### config.mk
export PLATFORM = ihp-sg13g2
export DESIGN_NAME = temp_datapath
export DESIGN_NICKNAME = d
export VERILOG_FILES = /design/src/rtl/temp_pkg.sv /design/src/rtl/flag_filter.sv /design/src/rtl/temp_datapath.sv
export SDC_FILE = /design/constraint.sdc
export NUM_CORES = 1
export LEC_CHECK = 0
export BUFFER_PORTS_ARGS = -buffer_cell sg13g2_buf_4
export CORE_MARGIN = 20
export CORE_UTILIZATION = 38
export DETAILED_ROUTE_END_ITERATION = 6
export GPL_TIMING_DRIVEN = 0
export SYNTH_ARGS = -nofsm -noshare
export SYNTH_HDL_FRONTEND = slang
export SYNTH_HIERARCHICAL = 1
export SYNTH_SLANG_ARGS = --single-unit
### constraint.sdc
create_clock -name clk -period 3.85 [get_ports clk]
set_input_delay 0.385 -clock clk [delete_from_list [all_inputs] [get_ports clk]]
set_output_delay 0.385 -clock clk [all_outputs]
set_load 0.005 [all_outputs]
### src/rtl/temp_pkg.sv
// Shared definitions for the temperature comparison datapath: flag bit
// positions, temperature field type, warm-up FSM states and filter width.
package temp_pkg;

  localparam int FLG_HEAT  = 0;
  localparam int FLG_COOL  = 1;
  localparam int FLG_HDONE = 2;
  localparam int FLG_CDONE = 3;

  localparam int CNT_W = 4;

  typedef logic [6:0] temp_t;

  typedef enum logic {WARMUP, RUN} state_t;

endpackage

### src/rtl/flag_filter.sv
// Persistence filter for one comparison flag: a saturating run-length
// counter plus the qualified output register.
module flag_filter
  import temp_pkg::*;
#(
  parameter int FILTER_LEN = 3
) (
  input  logic clk,
  input  logic reset,
  input  logic upd,
  input  logic raw,
  output logic flag
);

  localparam logic [CNT_W-1:0] LEN     = CNT_W'(FILTER_LEN);
  localparam logic [CNT_W-1:0] CNT_MAX = '1;

  function automatic logic [CNT_W-1:0] sat_inc(input logic [CNT_W-1:0] c);
    return (c == CNT_MAX) ? c : c + CNT_W'(1);
  endfunction

  logic [CNT_W-1:0] cnt_p1;
  logic [CNT_W-1:0] cnt_inc;

  assign cnt_inc = sat_inc(cnt_p1);

  // filter stage: the update that reaches LEN also asserts the flag
  always_ff @(posedge clk or posedge reset) begin
    if (reset) begin
      cnt_p1 <= '0;
      flag   <= 1'b0;
    end else if (upd) begin
      if (raw) begin
        cnt_p1 <= cnt_inc;
        flag   <= (cnt_inc >= LEN);
      end else begin
        cnt_p1 <= '0;
        flag   <= 1'b0;
      end
    end
  end

endmodule

### src/rtl/temp_datapath.sv
// Temperature comparison datapath: capture, bound compare, per-flag
// persistence filter and warm-up FSM. Optional troom averaging: TEMP_DP_AVG_EN.
module temp_datapath
  import temp_pkg::*;
#(
  parameter int FILTER_LEN = 3,
  parameter int TW         = 7
) (
  input  logic          clk,
  input  logic          reset,
  input  logic          sample_en,
  input  logic [TW-1:0] datapath_in1,
  input  logic [TW-1:0] datapath_in2,
  input  logic [TW-1:0] datapath_in3,
  output logic [3:0]    datapath_out,
  output logic          valid
);

`ifdef TEMP_DP_AVG_EN
  localparam int WARM_LEN = (FILTER_LEN > 4) ? FILTER_LEN : 4;
`else
  localparam int WARM_LEN = FILTER_LEN;
`endif
  localparam logic [CNT_W-1:0] WARM_CNT = CNT_W'(WARM_LEN);

  logic [TW-1:0] tref_p0;
  logic [TW-1:0] dt_p0;
  logic [TW-1:0] troom_eff;
  logic          smp_d;

`ifdef TEMP_DP_AVG_EN
  logic [TW-1:0] hist_p0 [4];

  function automatic logic [TW-1:0] avg4(input logic [TW-1:0] a, input logic [TW-1:0] b,
                                         input logic [TW-1:0] c, input logic [TW-1:0] d);
    logic [TW+1:0] s;
    s = (TW+2)'(a) + (TW+2)'(b) + (TW+2)'(c) + (TW+2)'(d);
    return TW'(s >> 2);
  endfunction
`else
  logic [TW-1:0] troom_p0;
`endif

  // stage 1: capture on strobe
  always_ff @(posedge clk or posedge reset) begin
    if (reset) begin
      smp_d   <= 1'b0;
      tref_p0 <= '0;
      dt_p0   <= '0;
`ifdef TEMP_DP_AVG_EN
      for (int i = 0; i < 4; i++) hist_p0[i] <= '0;
`else
      troom_p0 <= '0;
`endif
    end else begin
      smp_d <= sample_en;
      if (sample_en) begin
        tref_p0 <= datapath_in2;
        dt_p0   <= datapath_in3;
`ifdef TEMP_DP_AVG_EN
        hist_p0[0] <= datapath_in1;
        for (int i = 1; i < 4; i++) hist_p0[i] <= hist_p0[i-1];
`else
        troom_p0 <= datapath_in1;
`endif
      end
    end
  end

`ifdef TEMP_DP_AVG_EN
  assign troom_eff = avg4(hist_p0[0], hist_p0[1], hist_p0[2], hist_p0[3]);
`else
  assign troom_eff = troom_p0;
`endif

  // stage 2: widened bounds so neither side can wrap
  logic        [TW:0]   upper;
  logic signed [TW+1:0] lower;
  logic        [3:0]    raw;
  logic        [3:0]    flags;

  assign upper = {1'b0, tref_p0} + {1'b0, dt_p0};
  assign lower = $signed({2'b00, tref_p0}) - $signed({2'b00, dt_p0});

  assign raw[FLG_HEAT]  = $signed({2'b00, troom_eff}) < lower;
  assign raw[FLG_COOL]  = {1'b0, troom_eff} > upper;
  assign raw[FLG_HDONE] = troom_eff >= tref_p0;
  assign raw[FLG_CDONE] = troom_eff <= tref_p0;

  for (genvar g = 0; g < 4; g++) begin : g_filt
    flag_filter #(.FILTER_LEN(FILTER_LEN)) u_filt (
      .clk   (clk),
      .reset (reset),
      .upd   (smp_d),
      .raw   (raw[g]),
      .flag  (flags[g])
    );
  end

  state_t           state;
  logic [CNT_W-1:0] wcnt;

  always_ff @(posedge clk or posedge reset) begin
    if (reset) begin
      state <= WARMUP;
      wcnt  <= '0;
      valid <= 1'b0;
    end else begin
      case (state)
        WARMUP: if (smp_d) begin
          wcnt <= wcnt + CNT_W'(1);
          if (wcnt + CNT_W'(1) == WARM_CNT) begin
            state <= RUN;
            valid <= 1'b1;
          end
        end
        RUN: valid <= 1'b1;
      endcase
    end
  end

  assign datapath_out = valid ? flags : 4'b0000;

endmodule

==> metrics.md, run 1 <==
| Metric | Value |
|---|---|
| Crit start category | `register` |
| Number of max-fanout violations in the final report | `0` |
| Routed len/inst | `22.9 um` |
| Sw power | `around 0.32 mW` |
| WP data arrival | `2260 ps` |
| Setup CP Type | `register to register` |
| Die footprint | `0.0248 mm2` |
| Int Power | `1.03 mW` |
| Flop-to-flop setup slack | `1710 ps` |
| Routed via count | `2518` |
| 1st-iter DRT viols | `174` |
| Seq/Total Area, Yosys | `around 45%` |
| Mapped Cells | `349` |
| WP data required | `3960 ps` |
| Metal2 WL | `5060 um` |
| NumNets Final | `427` |
| Gr usage total | `5.31%` |
| Final hold slack | `~250 ps` |
| Total clock sinks | `48` |
| Reg-to-Reg Start | `dt_p0[0]` |
| IO Count | `29` |
| DR WL Metal4 | `249 um` |
| IO Port Bufs | `28` |
| Clock power share | `14.0%` |
| Slew @ Worst Pin | `268 ps` |
| Total congestion overflow | `0` |
| R2R cell count | `15` |
| Initial Utilization | `between 30% and 40%` |
| Seq cells post-synth | `48` |
| Mapped Avg Cell Area | `15.0 um2` |
| Crit path time final | `roughly 2100 ps` |
| Lkg Pwr | `489 nW` |
| Final count of hold timing violations | `0` |
| Yosys warns | `7` |
| Largest net degree at the start of global routing | `9` |
| Initial antenna violation count | `0` |
| Crit-path slowest cell | `a221oi_1` |
| DRC | `0` |
| Chip Width | `157 um` |
| Final setup vio count | `0` |
| Area Overhead vs Synth | `12.3%` |
| Top FF cell, synth | `dfrbpq_1` |
| Worst skew pair latency | `230 ps` |
| Detailed Route WL | `9190 um` |
| Clk_skew | `8.13 ps` |
| Crit-path max FO | `8` |
| Global-route wire length before repair | `15000 um` |
| Hold path start | `sample_en` |
| DRT antenna net count | `0` |
| Syn Nets | `373` |
| N_diodes | `0` |
| Fin crit share | `55.7%` |
| Combinational power share | `22.2%` |
| Crit-path cells | `buf_8, buf_1, a22oi_1, o21ai_1, a221oi_1, xnor2_1, nand2_1, o21ai_1, nand3_1, a221oi_1, nand3b_1, nand3_1, inv_1, a21oi_1, mux2_2` |
| Clock transition at path regs | `50 ps` |
| Worst r2r dst | `g_filt[1].u_filt/cnt_p1[0]` |
| Final Slew Violations | `0` |
| Fmax | `466 MHz` |
| Pwr/cell area | `230 mW/mm2` |
| CTS tree | `built` |
| DR pass1 iterations | `4` |
| VDD IR-drop max | `~3.0 mV` |
| Worst Hold Path EP | `smp_d` |
| Maxcap violations | `0` |
| CTS Hold Buffers Added | `0` |
| Htree depth | `3` |
| Well tap count | `0` |
| Drt via density | `6.28` |
| Num rows | `30` |
| Rel. slew slack | `89.3%` |
| Share of cells above drive strength 1 | `12.7%` |
| Die height | `157 um` |
| Detailed Place HPWL | `7250 um` |
| Worst Hold Depth | `1` |
| Metal3 WL | `3840 um` |
| Core Box Area | `0.0133 mm2` |
| Status | `finished, final reports clean` |
| Post-synthesis instance area | `0.00525 mm2` |
| Clock Path Buffers | `2` |
| Final core occ | `44.4%` |
| Hold Crit Class | `input pin to register` |
| Number of instances resized during post-cts repair | `0` |
| CTS root buffer | `buf_4` |
| Count of cell types in the netlist | `32` |
| Critical Path Sink Type | `register` |
| Total CTS buffers | `9` |
| Unrepaired setup endpoints after global routing | `no` |
| Vias in the first global route | `2449` |
| Flop pwr share | `63.8%` |
| RePlAce Congestion | `between 0.4 and 0.5` |
| Post-Route Setup TNS | `0 ps` |
| Post CTS Setup Buffer Count | `0` |
| Net Sw Frac | `between 20% and 30%` |
| Worst path max stage delay | `260 ps` |
==> sequential cells by signal, summed over array words and instances (netlist names) <==
| signal | count |
|---|---|
| valid | 1 |
| smp_d | 1 |
| tref_p0 | 7 |
| dt_p0 | 7 |
| troom_eff | 7 |
| g_filt.u_filt/flag | 4 |
| wcnt | 4 |
| g_filt.u_filt/cnt_p1 | 16 |
| state | 1 |
==> power groups by stage <==
stage / Combinational [mW] / Sequential [mW] / Clock (mW)
after floorplan: 0.225 / 0.858 / 0
after global placement: 0.285 / 0.875 / 0
after detailed placement: 0.300 / 0.875 / 0
after CTS: 0.302 / 0.867 / 0.199
after global routing: 0.337 / 0.877 / 0.216
final: 0.301 / 0.865 / 0.189
==> cell usage after synthesis (all sizes together), types with 6 or more instances <==
cell / instances / share of area, %
buf: 8 / 2.2
mux2: 13 / 4.7
o21ai: 44 / 7.6
inv: 31 / 3.2
nand2: 37 / 5.2
nor2: 22 / 3.0
or2: 9 / 1.6
nor3: 12 / 2.2
a22oi: 12 / 2.5
xnor2: 15 / 4.2
and2: 10 / 1.7
nand2b: 15 / 2.7
nand3: 20 / 3.5
dfrbpq: 48 / 45
nand4: 6 / 1.2
a21oi: 25 / 4.4
==> critical path, delay by kind of cell, from the launching register on <==
kind	cells	cell delay, ps
DFF	1	190
and+or+nand+nor	4	440
xor gates and xnor gates	1	160
buffers and inverters	3	270
AOI/OAI and AO/OA	6	860
muxes	1	110
==> cells by family after synthesis <==
| family | share of synthesized area, % |
|---|---|
| AND/OR/NAND/NOR | 23.7 |
| XOR/XNOR | 5.26 |
| buffers and inverters | 5.40 |
| flip-flops | 44.8 |
| multiplexers | 4.67 |
| AO/OA/AOI/OAI | 16.1 |
==> how the worst max path moves through the flow <==
stage,to,depth (start not counted),slack (ps),startpoint
final,g_filt[1].u_filt/cnt_p1[0],15,1710,dt_p0[0]
after global routing,g_filt[1].u_filt/cnt_p1[0],15,1490,dt_p0[0]
after CTS,g_filt[1].u_filt/cnt_p1[0],15,1690,tref_p0[1]
after detailed placement,g_filt[1].u_filt/cnt_p1[0],15,1720,tref_p0[1]
after global placement,g_filt[1].u_filt/cnt_p1[0],14,1900,tref_p0[1]
after floorplan,g_filt[0].u_filt/cnt_p1[0],14,2140,tref_p0[0]
==> routing by layer <==
layer	GRT usage, %	vias to the layer above	share of wire, %
Metal1	-	1343	-
Metal2	13.7	1113	55
Metal3	8.22	57	42
Metal4	0	5	2.7
Metal5	0	-	0.44
==> per-stage QoR <==
step / instance area, um2 / power, mW / std cells / worst slack, ps
2_1_floorplan: 5250 / 1.08 / 349 / 2140
3_3_place_gp: 5650 / 1.16 / 377 / 1900
3_5_place_dp: 5760 / 1.18 / 392 / 1720
4_1_cts: 5890 / 1.37 / 401 / 1690
5_1_grt: 5890 / 1.43 / 401 / 1490
6_report: 5890 / 1.36 / 401 / 1710
==> placed cells by master, fill, tap and decap left out, drive strengths merged, types with 2 or more instances in the layout <==
cell type | Yosys | final
a21oi | 25 | 25
mux2 | 13 | 13
a22oi | 12 | 12
buf | 8 | 60
nor2b | 5 | 5
or3 | 2 | 2
nand4 | 6 | 6
nor3 | 12 | 12
xnor2 | 15 | 15
xor2 | 4 | 4
nor2 | 22 | 22
and2 | 10 | 10
nand2b | 15 | 15
nand2 | 37 | 37
a221oi | 5 | 5
dfrbpq | 48 | 48
nand3b | 3 | 3
inv | 31 | 31
o21ai | 44 | 44
or2 | 9 | 9
nand3 | 20 | 20
==> final cells by class <==
class,count,area [um2]
Clock buffer,9,131
Buffer,8,114
Inverter,31,169
Sequential cell,48,2350
Multi-Input combinational cell,262,2610
Timing Repair Buffer,43,515
Fill cell,819,7390
No activity file was read; power rests on OpenSTA's default activity.
==> run 2: changes to the inputs <==
==> constraint.sdc (replaced) <==
create_clock -name clk -period 1.98 [get_ports clk]
set_input_delay 0.198 -clock clk [delete_from_list [all_inputs] [get_ports clk]]
set_output_delay 0.198 -clock clk [all_outputs]
set_load 0.005 [all_outputs]
==> run 2 against run 1 <==
Compared with the run above: the flow now finishes with violations (setup timing); first-iteration DRC count decreased by 1.1%; final cell count increased by 5.2%; non-clock buffer count increased by 21; wire length increased by 4.2%; sequential power increased by 95%; global-route usage increased by 0.14 points; clock skew increased by 1.2 ps; critical endpoint is now g_filt[0].u_filt/cnt_p1[1]; largest power group unchanged; highest routed layer is now Metal4.
==> metrics.md, run 2 (synthesis gave the netlist of run 1 again) <==
| Metric | Value |
|---|---|
| Most frequent cells in the layout | `o21ai_1, dfrbpq_1, buf_4` |
| Pwr/cell area | `442 mW/mm2` |
| Crit path time final | `approximately 2000 ps` |
| Unrepaired setup endpoints after global routing | `yes` |
| Htree depth | `3` |
| DR pass1 iterations | `4` |
| Core Box Area | `0.0133 mm2` |
| Hold Crit Class | `input pin to register` |
| Crit start category | `register` |
| DRC | `0` |
| Die footprint | `0.0248 mm2` |
| Pre-CTS setup slack | `-151 ps` |
| Lkg Pwr | `480 nW` |
| WP data required | `2090 ps` |
| Post-Route Setup TNS | `-122 ps` |
| Share of cells above drive strength 1 | `14.9%` |
| Detailed Place HPWL | `7250 um` |
| Chip Width | `about 160 um` |
| DRT antenna net count | `0` |
| RePlAce Congestion | `0.486` |
| Area Overhead vs Synth | `16.5%` |
| Total congestion overflow | `0` |
| Setup CP Type | `register to register` |
| Failing checks | `setup timing` |
| Total CTS buffers | `9` |
| Slew @ Worst Pin | `262 ps` |
| Gr usage total | `5.46%` |
| Drt via density | `6.13` |
| Register bank with the most flops | `g_filt.u_filt/cnt_p1` |
| Final hold slack | `58.7 ps` |
| WP data arrival | `between 2000 and 2500 ps` |
| Fin crit share | `102%` |
| Total clock sinks | `48` |
| Status | `complete, but fails checks` |
| Routed len/inst | `between 20 and 25 um` |
| Detailed Route WL | `9580 um` |
| Fillers | `802` |
| Clock Path Buffers | `2` |
| Clock transition at path regs | `roughly 50 ps` |
| CTS root buffer | `buf_4` |
| Worst path max stage delay | `around 210 ps` |
| N_diodes | `0` |
| Rel. slew slack | `89.5%` |
| Maxcap violations | `0` |
| Final setup vio count | `4` |
| Vias in the first global route | `2473` |
| Crit-path slowest cell | `dfrbpq_2` |
| Initial antenna violation count | `0` |
| Total placed cells including tap cells | `392` |
| IO Count | `29` |
| IO Port Bufs | `28` |
| Routed via count | `2588` |
| VDD IR-drop max | `5.78 mV` |
| Most frequent CP cell | `o21ai_1` |
| Die height | `between 150 and 200 um` |
| Initial Utilization | `39.5%` |
| NumNets Final | `448` |
| Final count of hold timing violations | `0` |
| Largest net degree at the start of global routing | `9` |
| Worst skew pair latency | `240 ps` |
| Final worst slack | `-38.8 ps` |
| Number of max-fanout violations in the final report | `0` |
| 1st-iter DRT viols | `172` |
| Crit-path max FO | `7` |
| Final std cells w/o fill | `422` |
| Global-route wire length before repair | `15400 um` |
| Well tap count | `0` |
| Num rows | `30` |
| Final Slew Violations | `0` |
| Fmax | `about 500 MHz` |
| CTS tree | `built` |
| Clk_skew | `between 9 and 10 ps` |
| Largest register FFs | `16` |
| Critical Path Sink Type | `register` |
| Crit-path cells | `buf_8, nand2b_1, a221oi_1, nor2_2, buf_8, o21ai_1, a21o_1, buf_1, nor2_1, o21ai_1, buf_1, a21oi_2, nand3b_1, nand3_1, buf_2, o21ai_1, a21oi_1` |
run 2: cell count changes in the layout (fill, tap and decap cells not counted), sizes merged:
cell and change:
buf +21
run 2: layout make-up:
class                           instances  area [um2]  area share [%]
Buffer                                  5        43.5           0.712
Clock buffer                            9         131            2.14
Inverter                               31         169            2.76
Multi-Input combinational cell        262        2630            43.0
Sequential cell                        48        2360            38.6
Timing Repair Buffer                   67         780            12.8
run 2: through the flow:
step | utilization [%] | power (mW) | cell area (um2)
after floorplan | - | 2.11 | 5250
after global placement | 42.6 | 2.26 | 5650
after detailed placement | 43.4 | 2.28 | 5760
after CTS | 45.0 | 2.69 | 5970
after global routing | 46.0 | 2.84 | 6110
final | 46.0 | 2.70 | 6110
run 2: power breakdown:
group | switching, mW | internal [mW] | total (mW)
logic | 0.319 | 0.322 | 0.642
clock network | 0.203 | 0.167 | 0.370
registers | 0.130 | 1.56 | 1.69
total | 0.653 | 2.05 | 2.70
run 2: critical path, delay by kind of cell, from the launching register on:
family | cells | cell delay [ps]
and+or+nand+nor | 5 | 440
AOI/OAI and AO/OA | 7 | 750
DFF | 1 | 210
buffers and inverters | 5 | 500
run 2: timing repair:
action | CTS | global route
setup buffers | 9 | 15
endpoints found under the hold margin | 0 | 0
hold buffers | 0 | 0
resized for setup | 12 | 8
endpoints found under the setup margin | 10 | 10
pin swaps | 13 | 19
run 2: metal layers:
layer   wire length [um]  track usage [%]
Metal5                 0                0
Metal4               264                0
Metal3              3900             8.22
Metal2              5410             14.3
run 2: worst paths after layout:
path / startpoint / to / slack [ps] / depth (start not counted)
setup / recovery: tref_p0[1] / g_filt[0].u_filt/cnt_p1[1] / -40 / 17
hold / removal: sample_en / smp_d / 60 / 1
setup reg to reg: tref_p0[1] / g_filt[0].u_filt/cnt_p1[1] / -40 / 17
hold reg to reg: g_filt[3].u_filt/flag / g_filt[3].u_filt/flag / 290 / 2
max in group asynchronous: reset / wcnt[2] / 1020 / 5
min in group asynchronous: reset / g_filt[2].u_filt/cnt_p1[2] / 280 / 2
==> run 3: changes to the inputs <==
--- a/config.mk
+++ b/config.mk
@@ -10,6 +10,7 @@
 export CORE_UTILIZATION = 38
 export DETAILED_ROUTE_END_ITERATION = 6
 export GPL_TIMING_DRIVEN = 0
+export RECOVER_POWER = 100
 export SYNTH_ARGS = -nofsm -noshare
 export SYNTH_HDL_FRONTEND = slang
 export SYNTH_HIERARCHICAL = 1
==> run 3 against run 2 <==
Compared with the run above: the run still ends with setup timing unresolved; fmax is essentially flat; global-route usage did not move; first-iteration DRC count is 0.58% higher; final cell count did not move; sequential share of layout area about the same; clock power barely moved; sequential cell count is the same; combinational power down 1%.
==> metrics.md, run 3 (synthesis gave the netlist of run 1 again) <==
| Metric | Value |
|---|---|
| Num rows | `30` |
| Design area | `0.00611 mm2` |
| Die height | `157 um` |
| Area Overhead vs Synth | `16.4%` |
| Clock Path Buffers | `2` |
| Setup CP Type | `register to register` |
| Worst Path Buf+Inv | `5` |
| Detailed Route WL | `roughly 9600 um` |
| Dpl cell area | `0.00576 mm2` |
| Most frequent CP cell | `o21ai_1` |
| Total clock sinks | `48` |
| Number of max-fanout violations in the final report | `0` |
| Crit start category | `register` |
| Hold Crit Class | `input pin to register` |
| Drt via density | `6.14` |
| Critical Path Sink Type | `register` |
| IO Count | `29` |
| Failing checks | `setup timing` |
| Critical path's top delay family | `compound AO/OA/AOI/OAI gates` |
| DR pass1 iterations | `4` |
| Final setup vio count | `4` |
| Crit-path cells | `buf_8, nand2b_1, a221oi_1, nor2_2, buf_8, o21ai_1, a21o_1, buf_1, nor2_1, o21ai_1, buf_1, a21oi_2, nand3b_1, nand3_1, buf_2, o21ai_1, a21oi_1` |
| Lkg Pwr | `479 nW` |
| CTS root buffer | `buf_4` |
| Routed via count | `between 2000 and 3000` |
| Most frequent cells in the layout | `o21ai_1, dfrbpq_1, buf_1` |
| Largest register FFs | `16` |
| Final worst slack | `-38.0 ps` |
| Initial Utilization | `around 40%` |
| Fmax | `496 MHz` |
| Final std cells w/o fill | `422` |
| Share of cells above drive strength 1 | `13.3%` |
| Pwr/cell area | `441 mW/mm2` |
| Gr usage total | `5.46%` |
| Detailed Place HPWL | `7250 um` |
| Crit-path max FO | `7` |
| Well tap count | `0` |
| Slew @ Worst Pin | `between 200 and 300 ps` |
| Metal3 WL | `3890 um` |
| Unrepaired setup endpoints after global routing | `yes` |
| VDD IR-drop max | `just under 6 mV` |
| Htree depth | `3` |
| Worst Hold Path EP | `troom_eff[5]` |
| Crit path time final | `2020 ps` |
| Sw power | `0.651 mW` |
| Total congestion overflow | `0` |
| IO Port Bufs | `28` |
| Rel. slew slack | `89.5%` |
| Fin crit share | `102%` |
| 1st-iter DRT viols | `173` |
| WP data arrival | `2130 ps` |
| DRC | `0` |
| Hold path start | `datapath_in1[5]` |
| CTS tree | `built` |
| Worst skew pair latency | `240 ps` |
| WP data required | `2090 ps` |
| Crit-path slowest cell | `dfrbpq_2` |
| DRT antenna net count | `0` |
| Maxcap violations | `0` |
| Combinational power share | `roughly a quarter` |
| Chip Width | `157 um` |
| Clock power share | `13.8%` |
| Flop pwr share | `between 60% and 70%` |
| Largest net degree at the start of global routing | `9` |
| Reg-to-Reg Start | `tref_p0[1]` |
| Worst Hold Depth | `3` |
| N_diodes | `0` |
| Vias in the first global route | `2473` |
| Global-route wire length before repair | `15400 um` |
| Die footprint | `0.0248 mm2` |
| Worst r2r dst | `g_filt[0].u_filt/cnt_p1[1]` |
| Post-Route Setup TNS | `-120 ps` |
| Clk_skew | `9.33 ps` |
| Core Box Area | `~0.013 mm2` |
| Register bank with the most flops | `g_filt.u_filt/cnt_p1` |
| Routed len/inst | `roughly 23 um` |
| Highest routed layer | `Metal4` |
| R2R cell count | `17` |
| Metal2 WL | `5420 um` |
| Status | `complete, but fails checks` |
| Clock transition at path regs | `roughly 50 ps` |
| Net Sw Frac | `between 20 and 25%` |
| DR WL Metal4 | `256 um` |
| NumNets Final | `448` |
| Total placed cells including tap cells | `392` |
| Worst path max stage delay | `about 210 ps` |
| Initial antenna violation count | `0` |
| Int Power | `2.04 mW` |
| Total CTS buffers | `9` |
| Final count of hold timing violations | `0` |
| Flop-to-flop setup slack | `-40 ps` |
| CTS Hold Buffers Added | `0` |
| RePlAce Congestion | `slightly below 0.5` |
| Final Slew Violations | `0` |
-- run 3: changes by cell type in the layout (fill, tap and decap cells not counted), sizes merged --
cell and change:
buf -6, dlygate4sd2 +6
-- run 3: power by group through the flow --
| stage | clock, mW | combinational [mW] | sequential [mW] |
|---|---|---|---|
| CTS | 0.386 | 0.616 | 1.69 |
| detailed placement | 0 | 0.584 | 1.70 |
| finish | 0.371 | 0.635 | 1.69 |
| global placement | 0 | 0.555 | 1.70 |
| global route | 0.421 | 0.706 | 1.71 |
| floorplan | 0 | 0.437 | 1.67 |
-- run 3: cell type report --
class,count,area (um2)
fillers,803,7180
repair buffers,67,773
clock buffers,9,131
inverters,31,169
flip-flops and latches,48,2360
plain buffers,5,43.5
multi-input cells,262,2630
-- run 3: tightest hold or removal path, cell delays in order --
cell and delay (ps):
buf_4 60, nand2_1 40, o21ai_1 40
-- run 3: worst max-delay path by stage --
stage | slack, ps | startpoint | endpoint | cells after the start
5_1_grt | -200 | tref_p0[1] | g_filt[0].u_filt/flag | 15
3_5_place_dp | -150 | tref_p0[1] | g_filt[1].u_filt/cnt_p1[0] | 15
2_1_floorplan | 270 | tref_p0[0] | g_filt[0].u_filt/cnt_p1[0] | 14
6_report | -40 | tref_p0[1] | g_filt[0].u_filt/cnt_p1[1] | 17
4_1_cts | 3 | tref_p0[0] | g_filt[0].u_filt/flag | 15
3_3_place_gp | 30 | tref_p0[1] | g_filt[1].u_filt/cnt_p1[0] | 14
-- run 3: repair_timing --
action	4_1_cts	5_1_grt
setup buffers	9	15
gates resized for setup	12	8
pin swaps	13	19
endpoints found under the setup margin	10	10
endpoints found under the hold margin	0	0
-- run 3: metal layers --
layer / up-vias / GRT usage (%)
Metal3: 57 / 8.22
Metal4: 0 / 0
Metal1: 1389 / -
Metal2: 1144 / 14.3
Metal5: - / 0
-- run 3: stage by stage --
step / utilization, % / worst slack, ps / power, mW / hold WS (ps)
2_1_floorplan: - / 266 / 2.11 / 230
3_3_place_gp: 42.6 / 26.1 / 2.26 / 277
3_5_place_dp: 43.4 / -151 / 2.28 / 281
4_1_cts: 45.0 / 3.36 / 2.69 / 49.5
5_1_grt: 46.0 / -199 / 2.84 / 106
6_report: 46.0 / -38.0 / 2.69 / 121
